### src/rtl/alu_pkg.sv
// Shared definitions for the nibble-serial ALU sequencer: opcodes, FSM states
// and the slice width.
package alu_pkg;

    localparam int NIBBLE_W = 4;

    localparam logic [2:0] OP_ADD  = 3'b000;
    localparam logic [2:0] OP_AND  = 3'b001;
    localparam logic [2:0] OP_OR   = 3'b010;
    localparam logic [2:0] OP_NAND = 3'b011;
    localparam logic [2:0] OP_NOR  = 3'b100;

    typedef enum logic [1:0] {
        S_IDLE = 2'd0,
        S_EXEC = 2'd1,
        S_RESP = 2'd2
    } state_e;

    // Opcodes above NOR have no defined operation.
    function automatic logic is_reserved(input logic [2:0] op);
        return op > OP_NOR;
    endfunction

endpackage

### src/rtl/alu_nibble_slice.sv
// Combinational 4-bit ALU slice. It also exposes the carry into bit 3 so the
// engine can derive signed overflow on the most significant nibble.
module alu_nibble_slice
    import alu_pkg::*;
(
    input  logic [NIBBLE_W-1:0] a_i,
    input  logic [NIBBLE_W-1:0] b_i,
    input  logic                cin_i,
    input  logic [2:0]          op_i,
    output logic [NIBBLE_W-1:0] out_o,
    output logic                cout_o,
    output logic                c3_o
);

    logic [NIBBLE_W:0]   sum;
    logic [NIBBLE_W-1:0] low_sum;

    assign sum     = {1'b0, a_i} + {1'b0, b_i} + {{NIBBLE_W{1'b0}}, cin_i};
    assign low_sum = {1'b0, a_i[2:0]} + {1'b0, b_i[2:0]} + {{(NIBBLE_W-1){1'b0}}, cin_i};

    always_comb begin
        // NOTE: every output gets a default before the case so no path leaves it unassigned (no latch).
        out_o  = '0;
        cout_o = 1'b0;
        c3_o   = 1'b0;
        case (op_i)
            OP_ADD: begin
                out_o  = sum[NIBBLE_W-1:0];
                cout_o = sum[NIBBLE_W];
                c3_o   = low_sum[NIBBLE_W-1];
            end
            OP_AND:  out_o = a_i & b_i;
            OP_OR:   out_o = a_i | b_i;
            OP_NAND: out_o = ~(a_i & b_i);
            OP_NOR:  out_o = ~(a_i | b_i);
            default: out_o = '0;
        endcase
    end

endmodule

### src/rtl/alu_seq_engine.sv
// Nibble-serial ALU sequencer: one 4-bit slice per cycle, LSB first, with
// valid/ready request and response channels. Define ALU_SEQ_OVF_EN for rsp_ovf.
module alu_seq_engine
    import alu_pkg::*;
#(
    parameter int NIBBLES = 2
) (
    input  logic                      clk,
    input  logic                      rst_n,
    input  logic                      req_valid,
    output logic                      req_ready,
    input  logic [2:0]                req_op,
    input  logic [NIBBLE_W*NIBBLES-1:0] req_a,
    input  logic [NIBBLE_W*NIBBLES-1:0] req_b,
    input  logic                      req_cin,
    output logic                      rsp_valid,
    input  logic                      rsp_ready,
    output logic [NIBBLE_W*NIBBLES-1:0] rsp_result,
    output logic                      rsp_cout,
    output logic                      rsp_zero,
    output logic                      busy
`ifdef ALU_SEQ_OVF_EN
    ,
    output logic                      rsp_ovf
`endif
);

    localparam int WIDTH = NIBBLE_W * NIBBLES;
    localparam int IDX_W = (NIBBLES > 1) ? $clog2(NIBBLES) : 1;

    state_e             state_q, state_d;
    logic [IDX_W-1:0]   idx_q, idx_d;
    logic               carry_q, carry_d;
    logic [2:0]         op_q, op_d;
    logic [WIDTH-1:0]   a_q, a_d;
    logic [WIDTH-1:0]   b_q, b_d;
    logic [WIDTH-1:0]   result_q, result_d;
    logic               cout_q, cout_d;
    logic               zero_q, zero_d;
`ifdef ALU_SEQ_OVF_EN
    logic               ovf_q, ovf_d;
`endif

    logic [NIBBLE_W-1:0] slice_a, slice_b, slice_out;
    logic                slice_cout, slice_c3;
    logic                last_nibble;

    // Nibble base is idx*4, formed by concatenation since NIBBLE_W is 4.
    assign slice_a     = a_q[{idx_q, 2'b00} +: NIBBLE_W];
    assign slice_b     = b_q[{idx_q, 2'b00} +: NIBBLE_W];
    assign last_nibble = (idx_q == IDX_W'(NIBBLES - 1));

    alu_nibble_slice u_slice (
        .a_i    (slice_a),
        .b_i    (slice_b),
        .cin_i  (carry_q),
        .op_i   (op_q),
        .out_o  (slice_out),
        .cout_o (slice_cout),
        .c3_o   (slice_c3)
    );

    always_comb begin
        state_d  = state_q;
        idx_d    = idx_q;
        carry_d  = carry_q;
        op_d     = op_q;
        a_d      = a_q;
        b_d      = b_q;
        result_d = result_q;
        cout_d   = cout_q;
        zero_d   = zero_q;
`ifdef ALU_SEQ_OVF_EN
        ovf_d    = ovf_q;
`endif
        case (state_q)
            S_IDLE: begin
                if (req_valid && req_ready) begin
                    op_d     = req_op;
                    a_d      = req_a;
                    b_d      = req_b;
                    carry_d  = req_cin;
                    idx_d    = '0;
                    result_d = '0;
                    cout_d   = 1'b0;
                    zero_d   = 1'b0;
`ifdef ALU_SEQ_OVF_EN
                    ovf_d    = 1'b0;
`endif
                    state_d  = S_EXEC;
                end
            end
            S_EXEC: begin
                result_d[{idx_q, 2'b00} +: NIBBLE_W] = slice_out;
                // Slice returns carry 0 for non-ADD ops, so the chain self-clears.
                carry_d = slice_cout;
                if (last_nibble) begin
                    cout_d  = slice_cout;
                    zero_d  = (result_d == '0);
`ifdef ALU_SEQ_OVF_EN
                    ovf_d   = is_reserved(op_q) ||
                              ((op_q == OP_ADD) && (slice_c3 ^ slice_cout));
`endif
                    state_d = S_RESP;
                end else begin
                    idx_d = idx_q + 1'b1;
                end
            end
            S_RESP: begin
                if (rsp_ready) begin
                    state_d = S_IDLE;
                end
            end
            default: state_d = S_IDLE;
        endcase
    end

    // NOTE: sequential state uses non-blocking assignments so all registers update together at the edge.
    always_ff @(posedge clk or negedge rst_n) begin
        if (!rst_n) begin
            state_q  <= S_IDLE;
            idx_q    <= '0;
            carry_q  <= 1'b0;
            op_q     <= OP_ADD;
            a_q      <= '0;
            b_q      <= '0;
            result_q <= '0;
            cout_q   <= 1'b0;
            zero_q   <= 1'b0;
`ifdef ALU_SEQ_OVF_EN
            ovf_q    <= 1'b0;
`endif
        end else begin
            state_q  <= state_d;
            idx_q    <= idx_d;
            carry_q  <= carry_d;
            op_q     <= op_d;
            a_q      <= a_d;
            b_q      <= b_d;
            result_q <= result_d;
            cout_q   <= cout_d;
            zero_q   <= zero_d;
`ifdef ALU_SEQ_OVF_EN
            ovf_q    <= ovf_d;
`endif
        end
    end

    assign req_ready  = (state_q == S_IDLE) && rst_n;
    assign rsp_valid  = (state_q == S_RESP);
    assign busy       = (state_q != S_IDLE);
    assign rsp_result = result_q;
    assign rsp_cout   = cout_q;
    assign rsp_zero   = zero_q;
`ifdef ALU_SEQ_OVF_EN
    assign rsp_ovf    = ovf_q;
`endif

endmodule

### config.mk
export PLATFORM = asap7
export DESIGN_NAME = alu_seq_engine
export DESIGN_NICKNAME = d
export VERILOG_FILES = /design/src/rtl/alu_pkg.sv /design/src/rtl/alu_nibble_slice.sv /design/src/rtl/alu_seq_engine.sv
export SDC_FILE = /design/constraint.sdc
export NUM_CORES = 1
export LEC_CHECK = 0
export BUFFER_PORTS_ARGS = -buffer_cell BUFx2_ASAP7_75t_R
export CAP_MARGIN = 20
export CORE_MARGIN = 1
export CORE_UTILIZATION = 59
export CORNER = TC
export CTS_BUF_LIST = BUFx2_ASAP7_75t_R
export CTS_CLUSTER_DIAMETER = 50
export DETAILED_ROUTE_END_ITERATION = 10
export GPL_ROUTABILITY_DRIVEN = 0
export PLACE_DENSITY = 0.9
export REMOVE_ABC_BUFFERS = 1
export SKIP_CTS_REPAIR_TIMING = 1
export SYNTH_ARGS = -nofsm -noshare
export SYNTH_HDL_FRONTEND = slang
export SYNTH_SLANG_ARGS = --single-unit
### constraint.sdc
# times in ps, capacitances in fF
create_clock -name clk -period 490 [get_ports clk]
set_input_delay 122.5 -clock clk [delete_from_list [all_inputs] [get_ports clk]]
set_output_delay 122.5 -clock clk [all_outputs]
set_load 2 [all_outputs]
==> impl_metrics.tcl, run 1 <==
set metrics [dict create \
    cts_inserted_buffers 5 \
    area_growth_pct 18.0 \
    route.layer.m2.wl_um 187 \
    slew_headroom_pct 56.6 \
    post_dp_cell_area_um2 35.3 \
    fp.coreArea_um2 50.0 \
    run_status "complete, no violations" \
    initial_core_util_pct 60.6 \
    pre_cts_slack_ps 58.9 \
    syn_area_per_cell_um2 0.139 \
    fin_util_pct 71.5 \
    worstSetupStartpointType "register" \
    fin_worst_hold_slack_ps 56.8 \
    synth.yosys.warnings 1 \
    maxClockFrequency_ghz 2.28 \
    placed_cells 330 \
    drc 0 \
    commonest_non_fill_non_tap_cell_in_the_layout "BUFx2" \
    min_path_type "register to register" \
    totalPowerFinal_mw 0.592 \
    vdd_ir_drop_max_mv 3.99 \
    worst-r2r-setup-slack_ps 51 \
    drt-initial-drc-count 53 \
    ys_async_sr_fraction_pct 100 \
    first_global_vias 2053 \
    vias_per_cell 6.48 \
    synth.lib_cells_used.distinct 34 \
    leak_nw 22.2 \
    wl_m4_um 55 \
    io_buffer_count 36 \
    routed_wirelength_um 531 \
    hold_violation_total_from_the_final_report 0 \
    setup_viol 0 \
    m3_length_um 263 \
    num_rows 26 \
    worst_setup_hold_path_clk_slew_ps 30 \
    floorplan.io_pins 37 \
    setup_tns_ps 0 \
    cp.required_ps 525 \
    clock_skew_ps 4.63 \
    antenna-diode-count 0 \
    period_minus_slack_ps 439 \
    largest_net_degree_at_the_start_of_global_routing 41 \
    syn-instance-count 218 \
    routed_wire_length_per_instance_um 1.58 \
    endpoint_kind "register" \
    overflow_left_after_global_routing 0 \
    clock_path_buffers 2 \
    final_min_period_over_clock_period_pct 89.5 \
    fin_nets 311 \
    power.density_mw_per_mm2 16500 \
    clkSinkCount 33 \
    die_y_um 9.17 \
    layout.cells.most_common_list "42 x BUFx2, 33 x DFFASRHQNx1, 33 x TIEHIx1" \
    grt_first_pass_wirelength_um 925 \
    ant_nets 0 \
    crit_arrival_ps 473 \
    drv_slew 0 \
    drive_gt1_share_pct 31.2 \
    htreeDepth 2 \
    crit_type "register to register" \
    synthesis.area_um2 30.3 \
    dp_hpwl_um 415 \
    clk-insertion-delay-late_ps 51 \
    aggregate_global_route_resource_usage_pct 8.41 \
    worstMarginPinSlew_ps 139 \
    max_cap_violations 0 \
    final_cells 337 \
    synth.yosys.seq_area_share_pct 41.3 \
    tritoncts "built" \
    layout_setup_ws_ps 51.4 \
    unrepaired_setup_endpoints_after_global_routing "no" \
    die_w_um 9.17 \
    die_area_um2 84.0 \
    clock-root-buffer "BUFx2" \
    n_fill_cell 270 \
    path_max_fanout 14 \
    ys.flop_type "DFFASRHQNx1" \
    detail_route.first_pass.iterations 3 \
    finished_layout_cell_area_um2 35.8 \
    ys_seq_elements 33 \
    via_count 2185 \
]
==> final timing paths <==
path | from | to | depth (start not counted)
worst min-delay path | carry_q | carry_q | 1
max in group asynchronous | rst_n | a_q[0] | 2
min in group asynchronous | rst_n | state_q[0] | 1
worst min register to register | carry_q | carry_q | 1
worst max-delay path | idx_q | rsp_zero | 10
worst max register to register | idx_q | rsp_zero | 10
==> cell usage after synthesis, types with 3 or more instances <==
cell         count  area (um^2)
AND2x2           9        0.787
AND3x1           6        0.525
AO21x1          26         2.27
AO22x1           4        0.525
AO32x1           4        0.467
AOI21x1          5        0.583
BUFx2            8        0.583
BUFx3            3        0.262
DFFASRHQNx1     33         12.5
INVx1           20        0.875
NAND2x1          9        0.787
NOR2x1          24         2.10
OA211x2          8        0.933
OA21x2           7        0.714
OAI21x1          6        0.700
OAI22x1          3        0.437
OR2x2            4        0.350
OR3x1           11        0.962
OR4x1            3        0.306
XNOR2x2          5        0.802
==> where the power goes <==
part	leakage (nW)	internal (mW)	total, mW	switching (mW)
Clock	0.460	0.0129	0.0380	0.0251
Combinational	16.3	0.189	0.375	0.186
Sequential	5.45	0.126	0.179	0.0531
Total	22.2	0.327	0.592	0.264
==> area by class of cell <==
| type | count | area, um^2 | area share [%] |
|---|---|---|---|
| multi-input cells | 150 | 15.8 | 44.1 |
| inverters | 22 | 0.991 | 2.77 |
| clock buffers | 6 | 0.437 | 1.22 |
| clock inverters | 1 | 0.0583 | 0.163 |
| repair buffers | 40 | 3.03 | 8.48 |
| flip-flops and latches | 33 | 12.5 | 35.0 |
| well taps | 52 | 1.52 | 4.24 |
| tie cells | 33 | 1.44 | 4.04 |
==> routing by layer <==
metal	share of wire (%)	global-route usage [%]
M2	35	18.6
M3	50	16.1
M4	10	2.78
M5	4.7	3.80
M6	0	0
M7	0	0
==> sequential cells by signal (all words and copies together), names as in the netlist <==
| signal | cells |
|---|---|
| a_q | 8 |
| b_q | 8 |
| carry_q | 1 |
| idx_q | 1 |
| op_q | 3 |
| rsp_cout | 1 |
| rsp_result | 8 |
| rsp_zero | 1 |
| state_q | 2 |
==> kinds of logic after synthesis <==
kind of cell             Yosys count  synth area share [%]
XOR/XNOR                           7                  3.75
other                              1                 0.144
AO/OA/AOI/OAI                     69                  25.3
buffers and inverters             34                  6.54
adder cells (fa/ha/maj)            2                  1.35
AND/OR/NAND/NOR                   72                  21.7
flip-flops                        33                  41.3
==> critical path, cell delays in order (launching register included) <==
cell and delay, ps:
DFFASRHQNx1 102, INVx1 69, AOI21x1 30, FAx1 34
INVx1 19, FAx1 38, OA21x2 27, AO21x1 22
OA211x2 27, AND4x1 30, AO22x2 22
(Power assumes the default switching activity.)
==> run 2, diff against run 1 <==
--- a/config.mk
+++ b/config.mk
@@ -19,4 +19,6 @@
 export SKIP_CTS_REPAIR_TIMING = 1
 export SYNTH_ARGS = -nofsm -noshare
 export SYNTH_HDL_FRONTEND = slang
+export SYNTH_HIERARCHICAL = 1
+export SYNTH_MINIMUM_KEEP_SIZE = 0
 export SYNTH_SLANG_ARGS = --single-unit
==> impl_metrics.tcl, run 2 <==
set metrics [dict create \
    maxClockFrequency_ghz 2.13 \
    drv_slew 0 \
    die_y_um 9.18 \
    htreeDepth 2 \
    critical-path-max-stage-delay_ps 75 \
    routed_wirelength_um 533 \
    placed_cells 331 \
    num_rows 26 \
    critical_path.most_common_cell "AOI21x1" \
    run_status "complete, no violations" \
    worstSetupStartpointType "register" \
    layout.cells.most_common_list "44 x BUFx2, 33 x DFFASRHQNx1, 33 x TIEHIx1" \
    first_global_vias 2080 \
    clock_skew_ps 3.93 \
    clock-root-buffer "BUFx2" \
    n_fill_cell 303 \
    worstMarginPinSlew_ps 113 \
    grt_first_pass_wirelength_um 912 \
    drt-initial-drc-count 90 \
    min_path_type "register to register" \
    m3_length_um 277 \
    power.density_mw_per_mm2 17700 \
    vias_per_cell 6.47 \
    floorplan.io_pins 37 \
    clk-insertion-delay-late_ps 50 \
    fp.coreArea_um2 50.0 \
    endpoint_kind "register" \
    clock_path_buffers 2 \
    period_minus_slack_ps 470 \
    initial_core_util_pct 60.7 \
    drc 0 \
    crit_arrival_ps 503 \
    synthesis.area_um2 30.4 \
    overflow_left_after_global_routing 0 \
    synth.yosys.warnings 33 \
    die_w_um 9.18 \
    commonest_non_fill_non_tap_cell_in_the_layout "BUFx2" \
    vdd_ir_drop_max_mv 4.19 \
    worst_setup_hold_path_clk_slew_ps 28 \
    path_max_fanout 6 \
    crit_type "register to register" \
    crit_slowest_cell "DFFASRHQNx1" \
    slew_headroom_pct 64.6 \
    syn-instance-count 220 \
    io_buffer_count 36 \
    dp_hpwl_um 412 \
    clkSinkCount 33 \
    fin_util_pct 70.7 \
    routed_wire_length_per_instance_um 1.57 \
    cell_chain_critical_path "INVx2, AOI21x1, FAx1, INVx1, FAx1, AOI21x1, AO22x1, AO21x1, AO32x1, AO21x1, OR4x1, AO221x1, AOI21x1" \
    fin_nets 313 \
    drive_gt1_share_pct 26.7 \
    die_area_um2 84.2 \
    aggregate_global_route_resource_usage_pct 8.20 \
    area_growth_pct 16.5 \
    cp.required_ps 523 \
    unrepaired_setup_endpoints_after_global_routing "no" \
    route.layer.m2.wl_um 184 \
    leak_nw 21.4 \
    tritoncts "built" \
    syn_area_per_cell_um2 0.138 \
    ant_nets 0 \
    max_cap_violations 0 \
    largest_net_degree_at_the_start_of_global_routing 42 \
    cts_inserted_buffers 5 \
    via_count 2200 \
    wl_m4_um 50 \
    antenna-diode-count 0 \
    final_min_period_over_clock_period_pct 95.9 \
    detail_route.first_pass.iterations 4 \
    hold_violation_total_from_the_final_report 0 \
    setup_viol 0 \
    final_cells 340 \
]
[run 2: worst max-delay path, delay by kind of cell, from the launching register on]
kind | cells | cell delay [ps]
and+or+nand+nor | 1 | 37
AOI/OAI and AO/OA | 8 | 215
buffers and inverters | 2 | 47
adders and majority gates | 2 | 78
DFF | 1 | 75
[run 2: layout make-up]
class                           instances  area (um^2)  share of cell area (%)
Sequential cell                        33         12.5                    35.4
Tap cell                               52         1.52                    4.29
Timing Repair Buffer                   40         2.97                    8.41
Multi-Input combinational cell        144         15.0                    42.4
Inverter                               30         1.37                    3.87
Tie cell                               33         1.44                    4.08
Clock buffer                            8        0.583                    1.65
[run 2: final timing paths]
check / start / slack, ps / endpoint / cells past startpoint
worst max-delay path: idx_q / 20 / rsp_zero / 13
worst min-delay path: carry_q / 57 / carry_q / 1
worst max register to register: idx_q / 20 / rsp_zero / 13
worst min register to register: carry_q / 57 / carry_q / 1
max in group asynchronous: rst_n / 354 / a_q[2] / 2
min in group asynchronous: rst_n / 97 / op_q[1] / 2
[run 2: routing by layer]
layer	share of wire [%]	vias up	GRT usage (%)
M3	52	145	16.8
M5	3.9	0	2.85
M7	0	-	0
M2	35	1179	17.2
M6	0	0	0
M1	-	852	-
M4	9.4	24	3.07
[run 2: stage by stage]
step / total power, mW / instance area (um^2) / worst slack (ps) / setup TNS [ps] / hold slack, ps
2_1_floorplan: 0.521 / 30.3 / -85.9 / -122 / 55.2
3_3_place_gp: 0.573 / 34.7 / 20.8 / 0 / 56.7
3_5_place_dp: 0.580 / 34.7 / 12.4 / 0 / 57.6
4_1_cts: 0.619 / 35.3 / 7.32 / 0 / 56.7
5_1_grt: 0.651 / 35.4 / 6.15 / 0 / 57.2
6_report: 0.625 / 35.4 / 20.0 / 0 / 56.6
[run 2: report_power, final]
| group | leakage, nW | internal (mW) | total (mW) | switching (mW) |
|---|---|---|---|---|
| Clock | 0.546 | 0.0163 | 0.0407 | 0.0243 |
| Combinational | 15.5 | 0.195 | 0.425 | 0.230 |
| Sequential | 5.42 | 0.126 | 0.159 | 0.0330 |
==> run 3, diff against run 2 <==
--- a/config.mk
+++ b/config.mk
@@ -5,6 +5,7 @@
 export SDC_FILE = /design/constraint.sdc
 export NUM_CORES = 1
 export LEC_CHECK = 0
+export ABC_AREA = 1
 export BUFFER_PORTS_ARGS = -buffer_cell BUFx2_ASAP7_75t_R
 export CAP_MARGIN = 20
 export CORE_MARGIN = 1
@@ -14,7 +15,7 @@
 export CTS_CLUSTER_DIAMETER = 50
 export DETAILED_ROUTE_END_ITERATION = 10
 export GPL_ROUTABILITY_DRIVEN = 0
-export PLACE_DENSITY = 0.9
+export PLACE_DENSITY = 0.89
 export REMOVE_ABC_BUFFERS = 1
 export SKIP_CTS_REPAIR_TIMING = 1
 export SYNTH_ARGS = -nofsm -noshare
==> impl_metrics.tcl, run 3 <==
set metrics [dict create \
    syn_area_per_cell_um2 0.131 \
    grt.m2_usage_pct 16.5 \
    area_growth_pct 18.0 \
    clk-insertion-delay-late_ps 52 \
    tritoncts "built" \
    clock_skew_ps 5.68 \
    run_status "complete, no violations" \
    grt_util_m4_pct 2.88 \
    maxClockFrequency_ghz 2.32 \
    fin_util_pct 72.3 \
    drv_slew 0 \
    die_w_um 9.26 \
    die_area_um2 85.8 \
    worstSetupStartpoint "idx_q" \
    clock-root-buffer "BUFx2" \
    endpoint "rsp_result[1]" \
    placed_cells 353 \
    die_y_um 9.26 \
    final_cells 361 \
    finished_layout_cell_area_um2 36.7 \
    synthesis.area_um2 31.1 \
    antenna-diode-count 0 \
    fin_nets 334 \
    commonest_non_fill_non_tap_cell_in_the_layout "BUFx2" \
    vdd_ir_drop_max_mv 3.81 \
    synth.yosys.warnings 33 \
    unrepaired_setup_endpoints_after_global_routing "no" \
    path_max_fanout 10 \
    gr-usage-m3_pct 16.0 \
    final_min_period_over_clock_period_pct 87.9 \
    setup_viol 0 \
    worstSetupStartpointType "register" \
    rr_worst_depth 11 \
    grt_most_used_layer "M2" \
    crit_type "register to register" \
    crit_slowest_cell "DFFASRHQNx1" \
    cell_chain_critical_path "INVx2, AOI21x1, FAx1, INVx1, FAx1, OR4x2, NAND3x1, NAND2x1, OAI21x1, AND2x2, AO21x1" \
    cts_inserted_buffers 5 \
    overflow_left_after_global_routing 0 \
    hold_path.startpoint "rsp_cout" \
    ant_nets 0 \
    crit_arrival_ps 466 \
    post_dp_cell_area_um2 36.2 \
    drc 0 \
    worst-r2r-setup-slack_ps 59 \
    io_buffer_count 36 \
    power.density_mw_per_mm2 17300 \
    routed_wire_length_per_instance_um 1.41 \
    setup_tns_ps 0 \
    vias_per_cell 6.04 \
    first_global_vias 2015 \
    syn-instance-count 238 \
    initial_core_util_pct 61.3 \
    layout.cells.most_common_list "41 x BUFx2, 38 x NOR2x1, 33 x DFFASRHQNx1, 33 x TIEHIx1, 29 x AO21x1" \
    n_fill_cell 303 \
    min_path_type "register to register" \
    grt_first_pass_wirelength_um 869 \
    worstMarginPinSlew_ps 146 \
    regToRegStartpoint "idx_q" \
    max_cap_violations 0 \
    aggregate_global_route_resource_usage_pct 7.76 \
    critical_path.most_common_cell "FAx1" \
    routed_wirelength_um 508 \
    drive_gt1_share_pct 27.8 \
    leak_nw 22.7 \
    cp.required_ps 525 \
    hold_violation_total_from_the_final_report 0 \
    dp_hpwl_um 412 \
    slew_headroom_pct 54.3 \
    worst_r2r_end "rsp_result[1]" \
    floorplan.io_pins 37 \
    num_rows 26 \
    via_count 2179 \
    htreeDepth 2 \
    detail_route.first_pass.iterations 3 \
    largest_net_degree_at_the_start_of_global_routing 34 \
    fp.coreArea_um2 50.8 \
    period_minus_slack_ps 431 \
    clock_path_buffers 2 \
    worst_setup_hold_path_clk_slew_ps 32 \
    critical-path-max-stage-delay_ps 91 \
    clkSinkCount 33 \
    endpoint_kind "register" \
    drt-initial-drc-count 30 \
]
## run 3: power breakdown
| group | leakage [nW] | switching (mW) | internal [mW] | total, mW |
|---|---|---|---|---|
| clock network | 0.495 | 0.0271 | 0.0120 | 0.0390 |
| registers | 5.49 | 0.0309 | 0.128 | 0.159 |
| logic | 16.7 | 0.249 | 0.188 | 0.437 |
| total | 22.7 | 0.307 | 0.328 | 0.635 |
## run 3: cell type report
type / count / area, um^2 / area share (%)
clock buffer: 5 / 0.365 / 0.992
multi-input combinational: 165 / 16.4 / 44.6
tie: 33 / 1.44 / 3.93
clock inverter: 3 / 0.175 / 0.476
inverter: 32 / 1.55 / 4.21
tap: 52 / 1.52 / 4.13
sequential: 33 / 12.5 / 34.0
timing repair buffer: 38 / 2.80 / 7.62
## run 3: how the worst min path moves through the flow
stage,end,depth (start not counted)
CTS,rsp_cout,1
global placement,rsp_cout,1
detailed placement,rsp_cout,1
floorplan,rsp_cout,1
finish,rsp_cout,1
global route,rsp_cout,1
## run 3: per-layer routing
metal / vias up / wire [um]
M7: - / 0
M6: 0 / 0
M5: 0 / 18
M4: 21 / 51
M3: 114 / 252
M2: 1179 / 186
M1: 865 / -
## run 3: worst max-delay path, delay by kind of cell (launching register included)
family	cells	cell delay (ps)
buffers and inverters	2	64
flip-flops	1	91
AND/OR/NAND/NOR	4	110
AO/OA/AOI/OAI	3	60
adder cells (fa/ha/maj)	2	87
## run 3: stage by stage
stage	total power, mW	hold slack, ps	setup slack, ps
after floorplan	0.544	54.8	-3.05
after global placement	0.594	56.8	70.3
after detailed placement	0.599	57.4	62.2
after CTS	0.637	55.5	56.2
after global routing	0.662	57.4	35.6
final	0.635	55.5	59.1
